## config.mk

```make
export PLATFORM = asap7
export DESIGN_NAME = adt7420_poll_ctrl
export DESIGN_NICKNAME = d
export VERILOG_FILES = /design/src/rtl/adt7420_poll_ctrl.sv
export SDC_FILE = /design/constraint.sdc
export NUM_CORES = 1
export LEC_CHECK = 0
export BUFFER_PORTS_ARGS = -buffer_cell BUFx2_ASAP7_75t_R
export CAP_MARGIN = 20
export CORE_UTILIZATION = 50
export CORNER = WC
export DETAILED_ROUTE_END_ITERATION = 10
export HOLD_SLACK_MARGIN = 3.0
export PLACE_DENSITY = 0.75
export SLEW_MARGIN = 10
export SYNTH_ARGS = -nofsm -noshare
export SYNTH_HDL_FRONTEND = slang
export SYNTH_SLANG_ARGS = --single-unit
```

## constraint.sdc

```tcl
# times in ps, capacitances in fF
create_clock -name system_clk -period 590 [get_ports system_clk]
set_input_delay 88.5 -clock system_clk [delete_from_list [all_inputs] [get_ports system_clk]]
set_output_delay 88.5 -clock system_clk [all_outputs]
set_load 0.5 [all_outputs]
```

## src/rtl/adt7420_poll_ctrl.sv

```systemverilog
// ============================================================================
// Module   : adt7420_poll_ctrl
// Brief    : ADT7420 sequencer that configures the sensor once, then polls
//            its 16-bit temperature register through a byte-level I2C engine.
// Revision : 1.0 - initial release
// ============================================================================
`default_nettype none

module adt7420_poll_ctrl #(
    parameter logic [6:0] DEV_ADDR    = 7'h4B,
    parameter logic [7:0] CFG_VALUE   = 8'h80,
    parameter int         POLL_CYCLES = 100_000_000,
    parameter int         MAX_RETRY   = 3
) (
    input  logic        system_clk,
    input  logic        Rst,
    input  logic        enable,
    output logic        cmd_valid,
    input  logic        cmd_ready,
    output logic [2:0]  cmd,
    output logic [7:0]  cmd_data,
    input  logic        rsp_valid,
    input  logic [7:0]  rsp_data,
    input  logic        rsp_nack,
    output logic [15:0] temperature,
    output logic        temp_valid,
    output logic        busy,
    output logic        fault,
    output logic [7:0]  err_cnt
);

    localparam logic [2:0]  c_CMD_START = 3'd0;
    localparam logic [2:0]  c_CMD_WRITE = 3'd1;
    localparam logic [2:0]  c_CMD_RACK  = 3'd2;
    localparam logic [2:0]  c_CMD_RNACK = 3'd3;
    localparam logic [2:0]  c_CMD_STOP  = 3'd4;
    localparam logic [26:0] c_POLL_LOAD = 27'(POLL_CYCLES - 1);

    // LAUNCH keeps cmd_valid low for the cycle in which reset is released
    typedef enum logic [2:0] {
        ST_LAUNCH = 3'd0,
        ST_OFFER  = 3'd1,
        ST_RESP   = 3'd2,
        ST_WAIT   = 3'd3,
        ST_FAULT  = 3'd4
    } state_t;

    state_t      r_state;
    state_t      w_state_nxt;
    logic        r_is_read;
    logic [2:0]  r_step;
    logic        r_abort;
    logic [1:0]  r_retry;
    logic [26:0] r_poll;
    logic [7:0]  r_msb;
    logic [7:0]  r_lsb;
    logic [15:0] r_temp;
    logic        r_temp_valid;
    logic [7:0]  r_err_cnt;

    logic [2:0]  w_seq_cmd;
    logic [7:0]  w_seq_data;
    logic        w_rsp;
    logic        w_retry_done;

    // Command table indexed by step; an aborted sequence only ever emits STOP
    always_comb begin
        w_seq_cmd  = c_CMD_STOP;
        w_seq_data = 8'h00;
        if (r_is_read) begin
            case (r_step)
                3'd0:    w_seq_cmd = c_CMD_START;
                3'd1:    begin w_seq_cmd = c_CMD_WRITE; w_seq_data = {DEV_ADDR, 1'b0}; end
                3'd2:    begin w_seq_cmd = c_CMD_WRITE; w_seq_data = 8'h00;            end
                3'd3:    w_seq_cmd = c_CMD_START;
                3'd4:    begin w_seq_cmd = c_CMD_WRITE; w_seq_data = {DEV_ADDR, 1'b1}; end
                3'd5:    w_seq_cmd = c_CMD_RACK;
                3'd6:    w_seq_cmd = c_CMD_RNACK;
                default: w_seq_cmd = c_CMD_STOP;
            endcase
        end else begin
            case (r_step)
                3'd0:    w_seq_cmd = c_CMD_START;
                3'd1:    begin w_seq_cmd = c_CMD_WRITE; w_seq_data = {DEV_ADDR, 1'b0}; end
                3'd2:    begin w_seq_cmd = c_CMD_WRITE; w_seq_data = 8'h03;            end
                3'd3:    begin w_seq_cmd = c_CMD_WRITE; w_seq_data = CFG_VALUE;        end
                default: w_seq_cmd = c_CMD_STOP;
            endcase
        end
        if (r_abort) begin
            w_seq_cmd  = c_CMD_STOP;
            w_seq_data = 8'h00;
        end
    end

    assign w_rsp        = (r_state == ST_RESP) && rsp_valid;
    assign w_retry_done = ({30'd0, r_retry} >= 32'(MAX_RETRY));

    always_ff @(posedge system_clk) begin
        if (Rst) begin
            r_state <= ST_LAUNCH;
        end else begin
            r_state <= w_state_nxt;
        end
    end

    always_comb begin
        w_state_nxt = r_state;
        cmd_valid   = 1'b0;
        cmd         = 3'd0;
        cmd_data    = 8'h00;
        busy        = 1'b0;
        fault       = 1'b0;
        case (r_state)
            ST_LAUNCH: w_state_nxt = ST_OFFER;
            ST_OFFER: begin
                cmd_valid = 1'b1;
                cmd       = w_seq_cmd;
                cmd_data  = w_seq_data;
                busy      = 1'b1;
                if (cmd_ready) begin
                    w_state_nxt = ST_RESP;
                end
            end
            ST_RESP: begin
                busy = 1'b1;
                if (w_rsp) begin
                    if (w_seq_cmd != c_CMD_STOP) begin
                        w_state_nxt = ST_OFFER;
                    end else if (r_abort && !r_is_read) begin
                        w_state_nxt = w_retry_done ? ST_FAULT : ST_OFFER;
                    end else begin
                        w_state_nxt = ST_WAIT;
                    end
                end
            end
            ST_WAIT: begin
                if ((r_poll == 27'd0) && enable) begin
                    w_state_nxt = ST_OFFER;
                end
            end
            ST_FAULT: fault = 1'b1;
            default:  w_state_nxt = ST_LAUNCH;
        endcase
    end

    always_ff @(posedge system_clk) begin
        if (Rst) begin
            r_is_read    <= 1'b0;
            r_step       <= 3'd0;
            r_abort      <= 1'b0;
            r_retry      <= 2'd0;
            r_poll       <= 27'd0;
            r_msb        <= 8'h00;
            r_lsb        <= 8'h00;
            r_temp       <= 16'h0000;
            r_temp_valid <= 1'b0;
            r_err_cnt    <= 8'h00;
        end else begin
            r_temp_valid <= 1'b0;
            if (w_rsp) begin
                if (w_seq_cmd == c_CMD_STOP) begin
                    r_step  <= 3'd0;
                    r_abort <= 1'b0;
                    r_poll  <= c_POLL_LOAD;
                    if (!r_abort) begin
                        r_retry <= 2'd0;
                        if (r_is_read) begin
                            r_temp       <= {r_msb, r_lsb};
                            r_temp_valid <= 1'b1;
                        end
                    end
                    // A failed config attempt repeats config; everything else polls
                    if (r_is_read || !r_abort) begin
                        r_is_read <= 1'b1;
                    end
                end else if ((w_seq_cmd == c_CMD_WRITE) && rsp_nack) begin
                    r_abort <= 1'b1;
                    if (r_err_cnt != 8'hFF) begin
                        r_err_cnt <= r_err_cnt + 8'd1;
                    end
                    if (!r_is_read) begin
                        r_retry <= r_retry + 2'd1;
                    end
                end else begin
                    if (w_seq_cmd == c_CMD_RACK) begin
                        r_msb <= rsp_data;
                    end
                    if (w_seq_cmd == c_CMD_RNACK) begin
                        r_lsb <= rsp_data;
                    end
                    r_step <= r_step + 3'd1;
                end
            end else if ((r_state == ST_WAIT) && (r_poll != 27'd0)) begin
                r_poll <= r_poll - 27'd1;
            end
        end
    end

    assign temperature = r_temp;
    assign temp_valid  = r_temp_valid;
    assign err_cnt     = r_err_cnt;

endmodule

`default_nettype wire
```

==> flow_summary.toml, run 1 <==
[outcome]
status = "finished clean"

[yosys]
synth_cell_types = 37
syn-cell-area_um2 = 65.4
synth_compound_area_share_pct = 21.4
ys_seq_area_share_pct = 34.8
synthAdderAreaFrac_pct = 0
synth_comb_area_leader = "simple AND/OR/NAND/NOR gates"
syn_inst = 536
ys.warnings.count = 1
async_flop_share_pct = 0
synth_flop_cell = "DFFHQNx1"
ys_ff_latch = 78
synth_simple_gate_area_share_pct = 24.9
synth_area_per_cell_um2 = 0.122
synthXorXnorAreaFrac_pct = 1.72

[detailed_routing]
wl_um = 1100
wl_per_cell_um = 1.78
vias = 4361
drc_errors = 0
dr.first_iter.drc_count = 118
first_pass_iters = 4
avgViaCountPerCell = 7.06
antenna_left = 0

[die]
start_util_pct = 50.6
rows = 42
die_h_um = 13.4
io_pins = 53
coreArea_um2 = 129
die-area_um2 = 181
die_x_um = 13.4

[cells_and_area]
final_cell_mix = "DFFHQNx1, INVx1, BUFx2, NAND2x1, OA211x2"
nets = 543
final_common_cell = "DFFHQNx1"
drive_gt1_share_pct = 35.0
area_delta_synth_final_pct = 1.96
num_antenna_cells = 0
fill_cells = 657
final_util_pct = 51.6

[cts]
hold_buffers = 0
cts_buffers = 9
clk_path_buf_depth = 2
cts_root_buf = "BUFx4"
clkSlewWorstSetupHoldPaths_ps = 41
cts_setup_buffers = 0
cts_sinks = 78
htreeDepth = 3
clk_latency_ps = 96
cts_tree = "built"
cts_resized = 0

[timing]
fin_tns_setup_ps = 0
fin_crit_ps = 550
fin_worst_skew_ps = 6.90
setup_violations = 0
final.period_utilization_pct = 93.2
slew_violations = 0
slew_headroom_pct = 31.8
rsz0062_at_grt = "no"
max_freq_ghz = 1.82
worst_hold_slack_ps = 31.0
finalHoldViolCount = 0
tightest_slew_ps = 218

[critical_path]
startpoint_type = "flop"
max_stage_delay_ps = 125
crit_path_cell_trace = "INVx1, AND3x1, AND2x2, AND3x1, BUFx2"
rrSetupSlack_ps = 64
crit_type = "reg -> out"
critPathBufInv = 2
worstPathMaxFanout = 8
r2r_cells = 6
rr_startpoint = "r_poll[18]"
cp-end-kind = "output pin"
crit_top_cell = "AND3x1"
required_ps = 501
crit-reg2reg-capture = "r_poll[13]"
crit_slowest_cell = "DFFHQNx1"
crit_family = "simple AND/OR/NAND/NOR gates"
critPathArrivalTime_ps = 462

[run]
maxCapViolations = 0

[power]
peakVddDrop_v = 0.00466
p_leak_nw = 941
powerDensity_nw_per_um2 = 11500

[placed_design]
io_buffers = 49
gp_congestion = 0.538
dp_hpwl_um = 779

[worst_hold_path]
hold_start = "Rst"
hold_path.class = "in -> reg"
min_path_cells = 2
holdPathEnd = "err_cnt[0]"

[global_route]
grt_first_pass_wirelength_um = 1800
grtUsageTotal_pct = 7.58
grt_max_degree = 49
grt_pass1_vias = 3989
grt_overflow_total = 0
==> cells in the mapped netlist (3+ instances only) <==
library cell	number	area, um^2
NOR2x1	11	0.962
INVx1	71	3.11
BUFx3	11	0.962
AND3x1	38	3.32
OR5x1	3	0.350
XNOR2x2	6	0.962
DFFHQNx1	78	22.7
OA21x2	23	2.35
AND4x1	13	1.33
AND2x2	19	1.66
AND5x1	9	1.05
AOI211x1	5	0.875
OR3x1	10	0.875
AOI21x1	15	1.75
AO21x1	31	2.71
NAND2x1	47	4.11
OA211x2	45	5.25
OR4x1	5	0.510
BUFx6f	15	2.19
BUFx12f	5	1.31
OR2x2	6	0.525
BUFx2	50	3.65
==> routing by layer <==
| layer | global-route usage, % | vias to the layer above | wire length, um |
|---|---|---|---|
| M4 | 3.28 | 36 | 81 |
| M7 | 0 | - | 0 |
| M1 | - | 1756 | - |
| M5 | 1.90 | 0 | 25 |
| M3 | 15.0 | 211 | 552 |
| M6 | 0 | 0 | 0 |
| M2 | 16.8 | 2358 | 438 |
==> layout make-up <==
| type | count | area [um^2] | share of cell area [%] |
|---|---|---|---|
| Tie cell | 3 | 0.131 | 0.197 |
| Timing Repair Buffer | 61 | 4.48 | 6.71 |
| Sequential cell | 78 | 22.7 | 34.1 |
| Multi-Input combinational cell | 304 | 31.4 | 47.0 |
| Clock inverter | 6 | 1.01 | 1.51 |
| Inverter | 72 | 3.18 | 4.76 |
| Clock buffer | 10 | 1.36 | 2.03 |
| Tap cell | 84 | 2.45 | 3.67 |
==> report_power, final <==
group	total [mW]	switching (mW)	leakage, nW	internal, mW
clock	0.0881	0.0482	34.5	0.0399
combinational	0.483	0.244	710	0.238
sequential	0.197	0.0270	197	0.170
total	0.768	0.319	941	0.447
==> sequential cells by signal, summed over array words and instances (netlist names) <==
register	flops
err_cnt	8
r_abort	1
r_is_read	1
r_lsb	8
r_msb	8
r_poll	27
r_retry	2
r_state	3
r_step	3
temp_valid	1
temperature	16
==> metrics by stage <==
step / worst slack, ps / power [mW] / cell area (um^2) / cells
after floorplan: 105 / 0.671 / 65.5 / 538
after global placement: 78.2 / 0.677 / 64.4 / 602
after detailed placement: 71.6 / 0.683 / 64.4 / 602
after CTS: 38.5 / 0.767 / 66.7 / 618
after global routing: 17.9 / 0.788 / 66.7 / 618
final: 39.9 / 0.768 / 66.7 / 618
==> kinds of logic (layout without fill, tap and decap cells) <==
family | count (synthesis) | count (layout)
simple gates | 170 | 170
buf+inv | 153 | 149
compound gates | 127 | 127
flops | 78 | 78
xor+xnor | 7 | 7
other cells | 1 | 3
==> how the worst max path moves through the flow <==
stage                            to  startpoint  cells past startpoint  slack [ps]
floorplan           temperature[14]  r_state[2]                      9         105
global placement         r_poll[18]  r_poll[18]                      6          78
detailed placement       r_poll[18]  r_poll[18]                      6          72
CTS                     cmd_data[2]  r_state[0]                      5          39
global route            cmd_data[2]  r_state[0]                      5          18
finish                  cmd_data[4]  r_state[0]                      5          40
Power figures use the tool's default switching activity.
==> inputs of run 2 (changes only) <==
--- a/config.mk
+++ b/config.mk
@@ -11,7 +11,7 @@
 export CORNER = WC
 export DETAILED_ROUTE_END_ITERATION = 10
 export HOLD_SLACK_MARGIN = 3.0
-export PLACE_DENSITY = 0.75
+export PLACE_DENSITY = 0.74
 export SLEW_MARGIN = 10
 export SYNTH_ARGS = -nofsm -noshare
 export SYNTH_HDL_FRONTEND = slang
==> constraint.sdc (replaced) <==
# times in ps, capacitances in fF
create_clock -name system_clk -period 480 [get_ports system_clk]
set_input_delay 72 -clock system_clk [delete_from_list [all_inputs] [get_ports system_clk]]
set_output_delay 72 -clock system_clk [all_outputs]
set_load 0.5 [all_outputs]
==> flow_summary.toml, run 2 (synthesis gave the netlist of run 1 again) <==
[outcome]
status = "finished clean"

[critical_path]
critPathBufInv = 2
crit_path_cell_trace = "BUFx2, NAND2x2, OR3x2, AO21x2, OR3x1, BUFx10, NAND2x1, OA211x2"
critPathArrivalTime_ps = 544
startpoint_type = "flop"
crit_slowest_cell = "DFFHQNx1"
cp-end-kind = "flop"
max_stage_delay_ps = 85
required_ps = 552
crit_type = "reg -> reg"
crit_family = "simple AND/OR/NAND/NOR gates"
worstPathMaxFanout = 33
rrSetupSlack_ps = 8

[detailed_routing]
drc_errors = 0
antenna_left = 0
wl_per_cell_um = 1.75
dr.first_iter.drc_count = 132
first_pass_iters = 4
vias = 4565
avgViaCountPerCell = 6.97
wl_um = 1150

[global_route]
grt_first_pass_wirelength_um = 1890
grt_pass1_vias = 4270
grtUsageTotal_pct = 7.90
grt_max_degree = 46
grt_overflow_total = 0

[timing]
fin_worst_skew_ps = 6.26
fin_crit_ps = 472
setup_violations = 0
final.period_utilization_pct = 98.2
slew_violations = 0
setup_ws_ps = 8.48
tightest_slew_ps = 147
finalHoldViolCount = 0
worst_hold_slack_ps = 24.7
slew_headroom_pct = 54.0
max_freq_ghz = 2.12
fin_tns_setup_ps = 0

[worst_hold_path]
hold_path.class = "in -> reg"

[die]
io_pins = 53
coreArea_um2 = 129
start_util_pct = 50.6
rows = 42
die_h_um = 13.4
die_x_um = 13.4
die-area_um2 = 181

[placed_design]
io_buffers = 49
dp_cells = 629
post_dp_cell_area_um2 = 66.8
preCtsSetupSlack_ps = 21.7
gp_congestion = 0.549
dp_hpwl_um = 805

[power]
p_leak_nw = 1030
power_mw = 0.962
peakVddDrop_v = 0.00825
comb_power_share_pct = 64.9
power_frac_clock_pct = 11.5
pwr-share-seq_pct = 23.6
powerDensity_nw_per_um2 = 13700
netSwitchingFraction_pct = 40.6
p_switching_mw = 0.390
p_int_mw = 0.571

[cts]
cts_root_buf = "BUFx4"
hold_buffers = 0
cts_sinks = 78
clkSlewWorstSetupHoldPaths_ps = 40
clk_latency_ps = 93
htreeDepth = 3
cts_buffers = 9
cts_tree = "built"
clk_path_buf_depth = 2

[cells_and_area]
design_area_um2 = 70.0
stdcell_count = 655
nets = 580
largest_reg_flops = 27
final_common_cell = "BUFx2"
fill_cells = 669
final_cell_mix = "BUFx2, DFFHQNx1, INVx1, OA211x2, NAND2x1"
regArea_um2 = 22.7
largest-register = "r_poll"
multiInputGateArea_um2 = 31.7
area_delta_synth_final_pct = 7.04
drive_gt1_share_pct = 40.1
num_antenna_cells = 0
final_util_pct = 54.2

[run]
maxCapViolations = 0
[run 2: changes by cell type in the layout (fill, tap and decap cells not counted), sizes merged]
cell / delta
BUF: +38
CKINVDC: -2
INV: +1
[run 2: worst reg2reg max path, stage by stage, from the launching register on]
cell	delay [ps]
DFFHQNx1	85
BUFx2	38
NAND2x2	15
OR3x2	70
AO21x2	59
OR3x1	53
BUFx10	48
NAND2x1	41
OA211x2	42
[run 2: per-layer routing]
layer / global-route usage (%) / routed length (um) / vias to the layer above
M6: 0 / 0 / 0
M7: 0 / 0 / -
M2: 17.4 / 455 / 2467
M1: - / - / 1830
M4: 2.62 / 91 / 32
M5: 2.32 / 26 / 0
M3: 16.1 / 576 / 236
[run 2: worst paths after layout]
check / startpoint / end / cells after the start
max: r_state[0] / temperature[6] / 8
min: rsp_data[2] / r_lsb[2] / 2
max reg2reg: r_state[0] / temperature[6] / 8
min reg2reg: r_poll[26] / r_poll[26] / 1
[run 2: cell type report]
cell class | instances | area share, %
clock buffers | 11 | 2.23
multi-input cells | 304 | 45.3
inverters | 72 | 4.58
tie cells | 3 | 0.187
well taps | 84 | 3.50
clock inverters | 5 | 0.645
repair buffers | 98 | 11.1
flip-flops and latches | 78 | 32.5
[run 2: what timing repair did]
item / in CTS / in global routing
resized for setup: 4 / 6
pin swaps: 0 / 1
setup buffers: 2 / 9
endpoints found under the setup margin: 8 / 23
[run 2: power groups by stage]
stage	combinational [mW]	sequential (mW)	clock, mW
floorplan	0.582	0.242	0
global placement	0.606	0.235	0
detailed placement	0.609	0.235	0
CTS	0.617	0.227	0.112
global route	0.646	0.228	0.117
finish	0.624	0.227	0.111
==> inputs of run 3 (changes only) <==
--- a/config.mk
+++ b/config.mk
@@ -10,8 +10,10 @@
 export CORE_UTILIZATION = 50
 export CORNER = WC
 export DETAILED_ROUTE_END_ITERATION = 10
+export GPL_TIMING_DRIVEN = 0
 export HOLD_SLACK_MARGIN = 3.0
 export PLACE_DENSITY = 0.74
+export SETUP_SLACK_MARGIN = 5.0
 export SLEW_MARGIN = 10
 export SYNTH_ARGS = -nofsm -noshare
 export SYNTH_HDL_FRONTEND = slang
==> constraint.sdc (replaced) <==
# times in ps, capacitances in fF
create_clock -name system_clk -period 480 [get_ports system_clk]
set_input_delay 96 -clock system_clk [delete_from_list [all_inputs] [get_ports system_clk]]
set_output_delay 96 -clock system_clk [all_outputs]
set_load 0.5 [all_outputs]
==> flow_summary.toml, run 3 (synthesis gave the netlist of run 1 again) <==
[detailed_routing]
vias = 4947
antenna_left = 0
wl_um = 1310
wirelength_m2_um = 517
wl_m3_um = 643
dr_wl_m4_um = 115
dr.first_iter.drc_count = 94
wl_per_cell_um = 1.80
avgViaCountPerCell = 6.77
drc_errors = 0
first_pass_iters = 4

[power]
peakVddDrop_v = 0.00850
comb_power_share_pct = 68.1
pwr-share-seq_pct = 21.4
power_mw = 1.07
netSwitchingFraction_pct = 38.7
p_switching_mw = 0.414
p_int_mw = 0.654
powerDensity_nw_per_um2 = 13500
p_leak_nw = 1350
power_frac_clock_pct = 10.5

[timing]
slew_headroom_pct = 67.7
slew_violations = 0
finalHoldViolCount = 0
setup_ws_ps = -11.5
rsz0062_at_grt = "yes"
tightest_slew_ps = 103
final.period_utilization_pct = 102
fin_crit_ps = 492
worst_hold_slack_ps = 48.8
max_freq_ghz = 2.03
fin_worst_skew_ps = 6.94
fin_tns_setup_ps = -125
setup_violations = 17

[cts]
hold_buffers = 0
clk_latency_ps = 95
cts_root_buf = "BUFx4"
htreeDepth = 3
clkSlewWorstSetupHoldPaths_ps = 38
cts_tree = "built"
cts_buffers = 9
clk_path_buf_depth = 2
cts_sinks = 78

[global_route]
grt_use_m2_pct = 20.5
grt_first_pass_wirelength_um = 2080
grt_max_degree = 14
grtUsagem3_pct = 17.7
grt_overflow_total = 0
use_m4_pct = 2.60
grt_pass1_vias = 4527
top_usage_layer = "M2"
grtUsageTotal_pct = 8.95

[die]
io_pins = 53
die_h_um = 13.4
coreArea_um2 = 129
start_util_pct = 50.6
die-area_um2 = 181
rows = 42
die_x_um = 13.4

[placed_design]
dp_hpwl_um = 881
io_buffers = 48
gp_congestion = 0.532
dp_cells = 670

[outcome]
violations = "setup timing"
status = "finished, violations left"

[cells_and_area]
area_delta_synth_final_pct = 21.4
num_antenna_cells = 0
largest-register = "r_poll"
final_common_cell = "BUFx2"
drive_gt1_share_pct = 48.4
largest_reg_flops = 27
final_util_pct = 61.5
nets = 656
fill_cells = 666
stdcell_count = 731
final_cell_mix = "BUFx2, DFFHQNx1, INVx1, OA211x2, NAND2x1"

[worst_hold_path]
hold_path.class = "in -> reg"

[critical_path]
required_ps = 557
startpoint_type = "flop"
critPathArrivalTime_ps = 569
crit_type = "reg -> reg"
worstPathMaxFanout = 10
cp-end-kind = "flop"

[run]
maxCapViolations = 0
-- run 3: cell count changes in the layout (fill, tap and decap cells not counted), sizes merged --
cell,before,now
BUF,109,187
INV,77,75
-- run 3: final cells by class --
class	count	area, um^2	area share [%]
plain buffers	69	7.90	9.94
tie cells	3	0.131	0.165
multi-input cells	304	32.2	40.6
flip-flops and latches	78	22.7	28.6
clock inverters	3	0.262	0.330
inverters	72	3.24	4.07
repair buffers	105	8.76	11.0
well taps	84	2.45	3.08
clock buffers	13	1.75	2.20
-- run 3: final timing paths --
check,to,cells past startpoint,slack (ps),startpoint
setup reg to reg,temperature[14],11,-12,r_state[0]
setup / recovery,temperature[14],11,-12,r_state[0]
hold reg to reg,r_poll[26],1,89,r_poll[26]
hold / removal,r_msb[7],2,49,rsp_data[7]
-- run 3: layer usage --
metal | vias up | share of wire [%]
M1 | 1982 | -
M2 | 2631 | 39
M3 | 294 | 49
M4 | 40 | 8.8
M5 | 0 | 2.7
M6 | 0 | 0
M7 | - | 0
-- run 3: through the flow --
stage          setup WS [ps]  area, um^2
6_report               -11.5        79.5
5_1_grt                -24.6        79.5
4_1_cts                -28.9        76.8
3_5_place_dp           -47.2        71.6
3_3_place_gp           -39.9        71.6
2_1_floorplan          -5.44        65.7
-- run 3: timing repair --
item / CTS / global route
pin swaps: 8 / 25
setup buffers: 30 / 25
resized for setup: 27 / 32
endpoints found under the setup margin: 64 / 62
cloned: 1 / 1
-- run 3: worst max-delay path, cell delays in order, from the launching register on --
cell	delay [ps]
DFFHQNx1	86
BUFx6f	33
BUFx12f	25
NAND2x2	12
OR3x2	58
AO21x2	46
OR3x1	52
BUFx6f	38
BUFx12f	34
NAND2x1	18
OA211x2	44
BUFx6f	23
-- run 3: power by group through the flow --
stage / logic [mW] / clock network, mW / registers, mW
global route: 0.753 / 0.118 / 0.231
detailed placement: 0.618 / 0 / 0.244
global placement: 0.611 / 0 / 0.243
finish: 0.728 / 0.112 / 0.229
floorplan: 0.582 / 0 / 0.242
CTS: 0.678 / 0.113 / 0.230
